File: src/rtl/ps2_host_tx_pkg.sv
// Shared PS/2 definitions: transmitter FSM encoding, keyboard command bytes and a parity helper.
package ps2_host_tx_pkg;

   typedef enum logic [2:0] {
      StIdle,
      StInhibit,
      StRelease,
      StWaitFirst,
      StSend,
      StWaitAck,
      StWaitIdle,
      StErr
   } tx_state_e;

   localparam logic [7:0] PS2_CMD_SETLED = 8'hED;
   localparam logic [7:0] PS2_CMD_RESET  = 8'hFF;
   localparam logic [7:0] PS2_CMD_ENABLE = 8'hF4;
   localparam logic [7:0] PS2_ACK        = 8'hFA;
   localparam logic [7:0] PS2_BREAK      = 8'hF0;
   localparam logic [7:0] PS2_EXT        = 8'hE0;

   // Odd parity: total count of ones across data and parity bit is odd.
   function automatic logic odd_parity(input logic [7:0] data);
      return ~^data;
   endfunction

endpackage

File: src/rtl/ps2_line_filter.sv
// 2-FF synchroniser plus FILTER_LEN-sample debounce for one PS/2 line, with a falling-edge pulse.
module ps2_line_filter #(
   parameter int unsigned FILTER_LEN = 8
) (
   input  logic clk,
   input  logic rst,
   input  logic line_in,
   output logic level,
   output logic fall
);

   localparam int unsigned CW = $clog2(FILTER_LEN + 1);

   logic [1:0]    sync_q;
   logic          level_q;
   logic          fall_q;
   logic [CW-1:0] cnt_q;

   // Idle PS/2 lines float high, so the filter starts at 1.
   always_ff @(posedge clk) begin
      if (rst) begin
         sync_q  <= 2'b11;
         level_q <= 1'b1;
         fall_q  <= 1'b0;
         cnt_q   <= '0;
      end else begin
         sync_q <= {sync_q[0], line_in};
         fall_q <= 1'b0;
         if (sync_q[1] == level_q) begin
            cnt_q <= '0;
         end else if (cnt_q == CW'(FILTER_LEN - 1)) begin
            level_q <= sync_q[1];
            fall_q  <= level_q;
            cnt_q   <= '0;
         end else begin
            cnt_q <= cnt_q + 1'b1;
         end
      end
   end

   assign level = level_q;
   assign fall  = fall_q;

endmodule

File: src/rtl/ps2_host_tx.sv
// Host-to-device PS/2 transmitter: inhibit, start bit, 8 data + odd parity + stop, then ACK check.
module ps2_host_tx
   import ps2_host_tx_pkg::*;
#(
   parameter int unsigned INHIBIT_CYC   = 2500,
   parameter int unsigned START_TIMEOUT = 375000,
   parameter int unsigned FRAME_TIMEOUT = 50000,
   parameter int unsigned FILTER_LEN    = 8
) (
   input  logic       clk,
   input  logic       rst,
   input  logic       tx_valid,
   input  logic [7:0] tx_data,
   output logic       tx_ready,
   output logic       tx_busy,
   output logic       tx_done,
   output logic       tx_err,
   input  logic       ps2_c_in,
   input  logic       ps2_d_in,
   output logic       ps2_c_oe,
   output logic       ps2_d_oe
);

   localparam int unsigned MAX_AB  = (INHIBIT_CYC > START_TIMEOUT) ? INHIBIT_CYC : START_TIMEOUT;
   localparam int unsigned MAX_CYC = (MAX_AB > FRAME_TIMEOUT) ? MAX_AB : FRAME_TIMEOUT;
   localparam int unsigned CW      = $clog2(MAX_CYC + 1);

   tx_state_e     state_q, state_d;
   logic [CW-1:0] cnt_q, cnt_d, cnt_inc;
   logic [9:0]    shreg_q, shreg_d;
   logic [3:0]    bitcnt_q, bitcnt_d;
   logic          d_oe_q, d_oe_d;
   logic          done_q, done_d;
   logic [1:0]    d_sync_q;
   logic          c_level, c_fall;
   logic          frame_to;

   ps2_line_filter #(
      .FILTER_LEN(FILTER_LEN)
   ) u_c_filter (
      .clk    (clk),
      .rst    (rst),
      .line_in(ps2_c_in),
      .level  (c_level),
      .fall   (c_fall)
   );

   assign cnt_inc  = (cnt_q == CW'(MAX_CYC)) ? cnt_q : cnt_q + 1'b1;
   assign frame_to = (cnt_q == CW'(FRAME_TIMEOUT - 1));

   always_comb begin
      state_d  = state_q;
      cnt_d    = cnt_q;
      shreg_d  = shreg_q;
      bitcnt_d = bitcnt_q;
      d_oe_d   = d_oe_q;
      done_d   = 1'b0;
      unique case (state_q)
         StIdle: begin
            if (tx_valid) begin
               shreg_d  = {1'b1, odd_parity(tx_data), tx_data};
               bitcnt_d = '0;
               cnt_d    = '0;
               state_d  = StInhibit;
            end
         end
         StInhibit: begin
            if (cnt_q == CW'(INHIBIT_CYC - 1)) begin
               d_oe_d  = 1'b1;
               cnt_d   = '0;
               state_d = StRelease;
            end else begin
               cnt_d = cnt_inc;
            end
         end
         StRelease: begin
            cnt_d   = '0;
            state_d = StWaitFirst;
         end
         StWaitFirst: begin
            if (c_fall) begin
               d_oe_d  = ~shreg_q[0];
               cnt_d   = '0;
               state_d = StSend;
            end else if (cnt_q == CW'(START_TIMEOUT - 1)) begin
               state_d = StErr;
            end else begin
               cnt_d = cnt_inc;
            end
         end
         StSend: begin
            cnt_d = cnt_inc;
            if (c_fall) begin
               // Shift so shreg_q[0] is always the bit currently on the line.
               shreg_d  = {1'b1, shreg_q[9:1]};
               d_oe_d   = ~shreg_q[1];
               bitcnt_d = bitcnt_q + 4'd1;
               if (bitcnt_q == 4'd8) state_d = StWaitAck;
            end else if (frame_to) begin
               state_d = StErr;
            end
         end
         StWaitAck: begin
            cnt_d = cnt_inc;
            if (c_fall) begin
               state_d = d_sync_q[1] ? StErr : StWaitIdle;
            end else if (frame_to) begin
               state_d = StErr;
            end
         end
         StWaitIdle: begin
            cnt_d = cnt_inc;
            if (c_level && d_sync_q[1]) begin
               done_d  = 1'b1;
               state_d = StIdle;
            end else if (frame_to) begin
               state_d = StErr;
            end
         end
         StErr: begin
            state_d = StIdle;
         end
         default: begin
            state_d = StIdle;
         end
      endcase
      if (state_d == StErr || state_d == StIdle) d_oe_d = 1'b0;
   end

   always_ff @(posedge clk) begin
      if (rst) begin
         state_q  <= StIdle;
         cnt_q    <= '0;
         shreg_q  <= '1;
         bitcnt_q <= '0;
         d_oe_q   <= 1'b0;
         done_q   <= 1'b0;
         d_sync_q <= 2'b11;
      end else begin
         state_q  <= state_d;
         cnt_q    <= cnt_d;
         shreg_q  <= shreg_d;
         bitcnt_q <= bitcnt_d;
         d_oe_q   <= d_oe_d;
         done_q   <= done_d;
         d_sync_q <= {d_sync_q[0], ps2_d_in};
      end
   end

   assign tx_ready = (state_q == StIdle);
   assign tx_busy  = (state_q != StIdle);
   assign tx_done  = done_q;
   assign tx_err   = (state_q == StErr);
   assign ps2_c_oe = (state_q == StInhibit);
   assign ps2_d_oe = d_oe_q;

endmodule

File: config.mk
export PLATFORM = ihp-sg13g2
export DESIGN_NAME = ps2_host_tx
export DESIGN_NICKNAME = d
export VERILOG_FILES = /design/src/rtl/ps2_host_tx_pkg.sv /design/src/rtl/ps2_line_filter.sv /design/src/rtl/ps2_host_tx.sv
export SDC_FILE = /design/constraint.sdc
export NUM_CORES = 1
export LEC_CHECK = 0
export BUFFER_PORTS_ARGS = -buffer_cell sg13g2_buf_2
export CORE_ASPECT_RATIO = 0.5
export CORE_MARGIN = 30
export CORE_UTILIZATION = 60
export DETAILED_ROUTE_END_ITERATION = 16
export HOLD_SLACK_MARGIN = 0.03
export PLACE_DENSITY = 0.82
export SYNTH_ARGS = -nofsm -noshare
export SYNTH_HDL_FRONTEND = slang
export SYNTH_HIERARCHICAL = 1
export SYNTH_SLANG_ARGS = --single-unit
File: constraint.sdc
create_clock -name clk -period 1.7 [get_ports clk]
set_clock_uncertainty 0.1 [all_clocks]
set_input_delay 0.34 -clock clk [delete_from_list [all_inputs] [get_ports clk]]
set_output_delay 0.34 -clock clk [all_outputs]
set_load 0.02 [all_outputs]
### Word-level counts from Yosys, hierarchy flattened

Cells that the tools add are included.
Widths: inputs -> output; s select.

| word-level totals | value |
|---|---|
| flip-flop bits (word level) | 48 |
| input bits | 13 |
| output and inout port bits | 6 |
| logic and storage cells | 85 |

| operators by class | value |
|---|---|
| $add $sub $neg | 3 |
| equal/unequal tests | 20 |
| muxes and demuxes | 28 |
| bitwise operators | 5 |
| reductions and logical operators | 18 |

Operators with widths:

| cell | number |
|---|---|
| $mux 19 | 5 |
| $pmux 19 s5 | 1 |
| $eq 19x19->1 const B | 2 |
| $mux 3 | 9 |
| $pmux 3 s8 | 1 |
| $mux 10 | 2 |
| $pmux 10 s2 | 1 |
| $add 19x1->19 const B | 1 |
| $eq 19x12->1 const B | 1 |
| $eq 19x16->1 const B | 1 |
| $eq 3x3->1 const B | 5 |
| $reduce_or 3->1 | 3 |
| $add 4x1->4 const B | 2 |
| $mux 4 | 2 |
| $pmux 4 s2 | 1 |
| $reduce_xnor 8->1 | 1 |
| $eq 3x2->1 const B | 2 |
| $logic_not 3->1 | 2 |
| $ne 2x1->1 const B | 3 |
| $reduce_and 3->1 | 2 |
| $reduce_bool 3->1 | 2 |
| $mux 1 | 5 |
| $not 1->1 | 5 |
| $reduce_bool 5->1 | 1 |
| other kinds (13) | 14 |

### Logic depth before layout (Yosys ltp)

| depth | value |
|---|---|
| depth after elaboration | 7 |
| gate-level depth with buffers | 9 |
| mapped depth without buffers | 7 |

### Cells and area by module

The synthesis kept the hierarchy.

By module, submodules not included:

| module | times used | cells each | area an instance (um2) |
|---|---|---|---|
| ps2_host_tx | 1 | 286 | 4265.6 |
| ps2_line_filter | 1 | 28 | 580.6 |

### Worst setup path before layout

OpenSTA, ideal clock, no wires.

| timing path | value |
|---|---|
| path kind | flip-flop to flip-flop |
| start | register state_q[0] |
| end | register, netlist name cnt_q[18] |
| data arrival time | 1222 ps |
| setup slack | 258 ps |
| cell stages (with the launch flop) | 9 |
| period minus slack after synthesis | 1442 ps |
| path through | dfrbpq_1 buf_8 or3_1 inv_1 a21o_1 nor4_2 nand4_1 xor2_1 nor2_2 |

RTL lines:

| element | RTL line | RTL |
|---|---|---|
| start: declaration | ps2_host_tx.sv:28 | `tx_state_e state_q, state_d;` |
| start signal: assignment | ps2_host_tx.sv:132 | `state_q <= StIdle;` |
| start signal: assignment | ps2_host_tx.sv:140 | `state_q <= state_d;` |

### Final worst setup path

| timing path | value |
|---|---|
| start | register state_q[0] |
| end | register d_oe_q, in the netlist ps2_d_oe |

| on the way | value |
|---|---|
| word-level cells in the longest chain between the ends | 6 |
| elaborated cells on any way between the ends | 28 |

Ends and longest elaborated chain:

| element | RTL line | RTL |
|---|---|---|
| $mux 3, on equally long branches (2 in a row) | n/a |  |
| $pmux 3 s8 | ps2_host_tx.sv:58 | `unique case (state_q)` |
| $eq 3x3->1 / $logic_not 3->1 (equally long branches) | ps2_host_tx.sv:127 | `if (state_d == StErr \|\| state_d == StIdle) d_oe_d = 1'b0;` |
| $logic_or 1x1->1 | ps2_host_tx.sv:127 |  |
| $reduce_or 2->1 (no line) | n/a |  |
| end signal: assignment | ps2_host_tx.sv:144 | `d_oe_q <= d_oe_d;` |
| end: declaration | ps2_host_tx.sv:32 | `logic d_oe_q, d_oe_d;` |

Several ways; a longest one is shown, not always the timed one.
A chain may end at the register's enable or synchronous reset.

==> results list <==
- The run finished with clean final reports.
- During I/O placement, the number of pins put on the boundary was 19.
- Summed over all cells, the static leakage comes to around 160 nW.
- The number of antenna violations at the first check in global routing came to 0.
- In this run the worst path has a maximum fanout of 6.
- Library cells used by synthesis: 35
* Total Die Area: 23100 um2
- Of the total synthesized cell area, the portion taken by AND, OR, NAND and NOR gates is between 30% and 40%.
* Worst setup path category: register to register
- Combinational family with the most area after synthesis: simple AND/OR/NAND/NOR gates
* Fraction of final layout cells sized beyond drive strength 1: under 10%
* Bufs on Longest Clock Path: 2
- Of the total power, the clock network draws between 20% and 30%.
- Number of resized instances in the post-cts repair step: 0
* Cts bufs inserted: 9
* Initial standard-cell utilization of the core: 63.2%
* Crit path setup slack, layout: between 0.1 and 0.15 ns
- The first global-routing pass estimated between 10 and 15 mm of wire.
- For the finished layout, the period the worst path requires is between 1.5 and 2 ns.
- STA puts the critical path data arrival time at 1.54 ns.
* Number of violations of the max-capacitance limit: 0
* Clk Tree Root Cell: sg13g2_buf_4
- Avg Vias per Cell: 5.87
- After clock tree synthesis, the clock-pin slew on the worst setup and hold paths is about 0.05 ns.
* Data required time at the worst endpoint: 1.69 ns
- The number of global-route vias before repair is about 2200.
- Global routing used 4.91% of the available tracks.
- After routing, the total negative slack on setup checks comes to 0 ns.
- The first detailed-routing pass ran for 4 iterations.
* XOR/XNOR Fraction of Synth Area: 8.09%
* Highest attainable clock frequency: approximately 640 MHz
- Portion of the post-synthesis area used by sequential elements: 47.5%
- Buffers inserted to repair hold after CTS numbered 0.
- For the pin with the worst max-slew slack, the measured transition is 0.253 ns.
* Num Clock Sinks: 47
* Number of nets in the finished design: roughly 400
* Final GP Congestion: about 0.48
- HPWL Detailed: 6.52 mm
- Chip height: about 120 um
- Total grt overflow: 0
* Post-synthesis mux area share: 0.749%
* Detail Route Antenna Nets: 0
- During synthesis, Yosys emitted a total of 4 warnings.
* Routed wirelength normalized by instance count: between 20 and 25 um
- Well Taps: 0
- Timing analysis after detailed placement gives a worst setup slack of ~0.16 ns.
- The initialized floorplan defines 16 standard-cell rows.
- Unrepaired setup endpoints after global routing: no
- The repair_antennas step left the layout with diodes totalling 0.
- The core region is approximately 7700 um2.
* Synthesis-to-layout area growth: 13.5%
* Sequential share of power: approximately 72%
* Number of register bits inferred by synthesis: 47
* Number of pins with negative max-slew slack in the final report: 0
* Peak supply drop: between 5 and 6 mV
* Switching power as a share of total power: about 16%
- Maximum number of pins on one net before global-route repair: 9
- The later pin in the worst-skew pair is clocked with a latency of 0.23 ns.
* Synthesized cell area: slightly below 5000 um2
- Input and output buffers added on the ports amount to 18.
* Share of the synthesized area in compound gates (AO/OA/AOI/OAI): under 10%
- Net Switching: 0.000331 W
- After detailed routing, the wire length on Metal2 is ~4.4 mm.
* Worst-case headroom to the max-slew limit: roughly nine tenths
- After the first detailed-routing iteration, the DRC count stood at roughly 170.
- Chip Width: 187 um
- The number of max-fanout violations in the final report was 0.
- Final hold viol count: 0
- TritonCTS built the clock tree.
* Finish-stage setup viols: 0
* Total power per unit cell area: 375 nW/um2
- For this block, the via count after detailed routing is around 2300.
- The clock tree synthesis step divided the H-tree into 3 levels.
- Total Wirelength: slightly above 8 mm
* Avg Synthesized Cell Area: 15.4 um2
- Routed wire length on Metal3: about 3.3 mm
- Cell internal pwr: 0.00173 W
* Worst min path class: input port to register
- Critical Path End Type: register
- Power share of the combinational group: 6.6%
- After layout, the worst path uses between 90% and 100% of the clock period.
- Synthesis produced a netlist whose cell count is approximately 310.
- DR DRC count: 0
- In the detailed route, the total length drawn on Metal4 is 526 um.
- Critical path startpoint category: register
layout make-up:
| class | instances | area, um2 |
|---|---|---|
| multi-input combinational | 241 | 2350 |
| fill | 360 | 2160 |
| clock inverter | 1 | 5.44 |
| sequential | 47 | 2300 |
| tie | 47 | 341 |
| clock buffer | 9 | 131 |
| timing repair buffer | 35 | 292 |
| inverter | 14 | 76.2 |
path summary, 6_finish.rpt:
path                             from             endpoint  slack, ns  depth (start not counted)
setup reg to reg           state_q[0]             ps2_d_oe       0.15                          7
hold reg to reg   u_c_filter/cnt_q[3]  u_c_filter/cnt_q[3]       0.19                          2
setup / recovery           state_q[0]             ps2_d_oe       0.15                          7
hold / removal                    rst             cnt_q[1]       0.16                          2
critical path, cell delays in order, from the launching register on:
cell             delay, ns
sg13g2_dfrbpq_1       0.24
sg13g2_buf_1          0.15
sg13g2_nand2b_1       0.13
sg13g2_nand2b_1       0.15
sg13g2_nor2_1         0.08
sg13g2_a221oi_1       0.23
sg13g2_nand3_1        0.16
sg13g2_a221oi_1       0.17
what timing repair did:
action,4_1_cts,5_1_grt
setup buffers,0,2
hold endpoints to repair,0,0
endpoints found under the setup margin,0,1
Yosys cell counts (all sizes together):
| cell | n | area share, % |
|---|---|---|
| nand2 | 48 | 7.2 |
| dfrbpq | 47 | 48 |
| nor2 | 36 | 5.5 |
| nand3 | 20 | 3.7 |
| o21ai | 19 | 3.6 |
| inv | 14 | 1.6 |
| xor2 | 14 | 4.2 |
| xnor2 | 13 | 3.9 |
| a21oi | 12 | 2.4 |
| nand4 | 11 | 2.5 |
| and2 | 10 | 1.9 |
| buf | 10 | 2.1 |
| nor3 | 10 | 2.0 |
| nand2b | 9 | 1.7 |
| nor4 | 9 | 2.5 |
| or2 | 8 | 1.5 |
| a221oi | 4 | 1.2 |
| and4 | 4 | 1.2 |
| and3 | 3 | 0.79 |
| nor2b | 3 | 0.56 |
| a21o | 2 | 0.52 |
| mux2 | 2 | 0.75 |
| tiehi | 2 | 0.30 |
| a22oi | 1 | 0.22 |
| nand3b | 1 | 0.26 |
| or3 | 1 | 0.26 |
| or4 | 1 | 0.30 |
sequential cells by signal (all words and copies together), names as in the netlist:
register / count
cnt_q: 19
d_sync_q: 2
u_c_filter/fall: 1
tx_done: 1
u_c_filter/level: 1
shreg_q: 9
bitcnt_q: 4
u_c_filter/sync_q: 2
state_q: 3
u_c_filter/cnt_q: 4
ps2_d_oe: 1
stage by stage:
stage          utilization (%)  std cells  hold slack (ns)  cell area (um2)  power [W]
6_report                  71.8        394            0.163             5500    0.00206
3_5_place_dp              69.8        382            0.171             5350    0.00165
5_1_grt                   71.8        394            0.144             5500    0.00213
4_1_cts                   71.5        392            0.148             5480    0.00208
2_1_floorplan                -        359            0.158             5170    0.00161
3_3_place_gp              69.8        382            0.168             5350    0.00164
cells in the final DEF, fill, tap and decap left out, types with 2 or more instances in the layout:
cell | synthesis | routed
sg13g2_xor2_1 | 14 | 14
sg13g2_buf_2 | 3 | 21
sg13g2_tiehi | 2 | 47
sg13g2_nand2_1 | 48 | 48
sg13g2_nand2b_1 | 9 | 9
sg13g2_nor2_1 | 35 | 35
sg13g2_and3_1 | 3 | 3
sg13g2_buf_1 | 5 | 14
sg13g2_a221oi_1 | 4 | 4
sg13g2_and2_1 | 10 | 10
sg13g2_inv_1 | 14 | 15
sg13g2_and4_1 | 3 | 3
sg13g2_nor4_1 | 7 | 7
sg13g2_o21ai_1 | 19 | 19
sg13g2_mux2_1 | 2 | 2
sg13g2_a21oi_1 | 11 | 11
sg13g2_nand3_1 | 20 | 20
sg13g2_nand4_1 | 11 | 11
sg13g2_xnor2_1 | 13 | 13
sg13g2_buf_4 | 1 | 9
sg13g2_a21o_1 | 2 | 2
sg13g2_nor2b_1 | 3 | 3
sg13g2_nor4_2 | 2 | 2
sg13g2_nor3_1 | 9 | 9
sg13g2_or2_1 | 8 | 8
sg13g2_dfrbpq_1 | 47 | 47
logic make-up (layout without fill, tap and decap cells):
group | Yosys count | after routing
muxes | 2 | 2
DFF | 47 | 47
other | 2 | 47
xor gates and xnor gates | 27 | 27
AOI/OAI and AO/OA | 38 | 38
buffers and inverters | 24 | 59
and+or+nand+nor | 174 | 174
routing by layer:
layer / GRT usage (%) / vias to the layer above / share of wire [%]
Metal5: 0 / - / 0.33
Metal4: 0.357 / 4 / 6.4
Metal2: 12.7 / 999 / 53
Metal1: - / 1216 / -
Metal3: 7.16 / 93 / 40
power groups by stage:
stage	clock network, W	registers, W	logic, W
after detailed placement	0	0.00151	0.000134
final	0.000432	0.00150	0.000137
after global routing	0.000479	0.00150	0.000154
after CTS	0.000447	0.00150	0.000135
after floorplan	0	0.00151	0.0000964
after global placement	0	0.00151	0.000130
(Power assumes the default switching activity.)
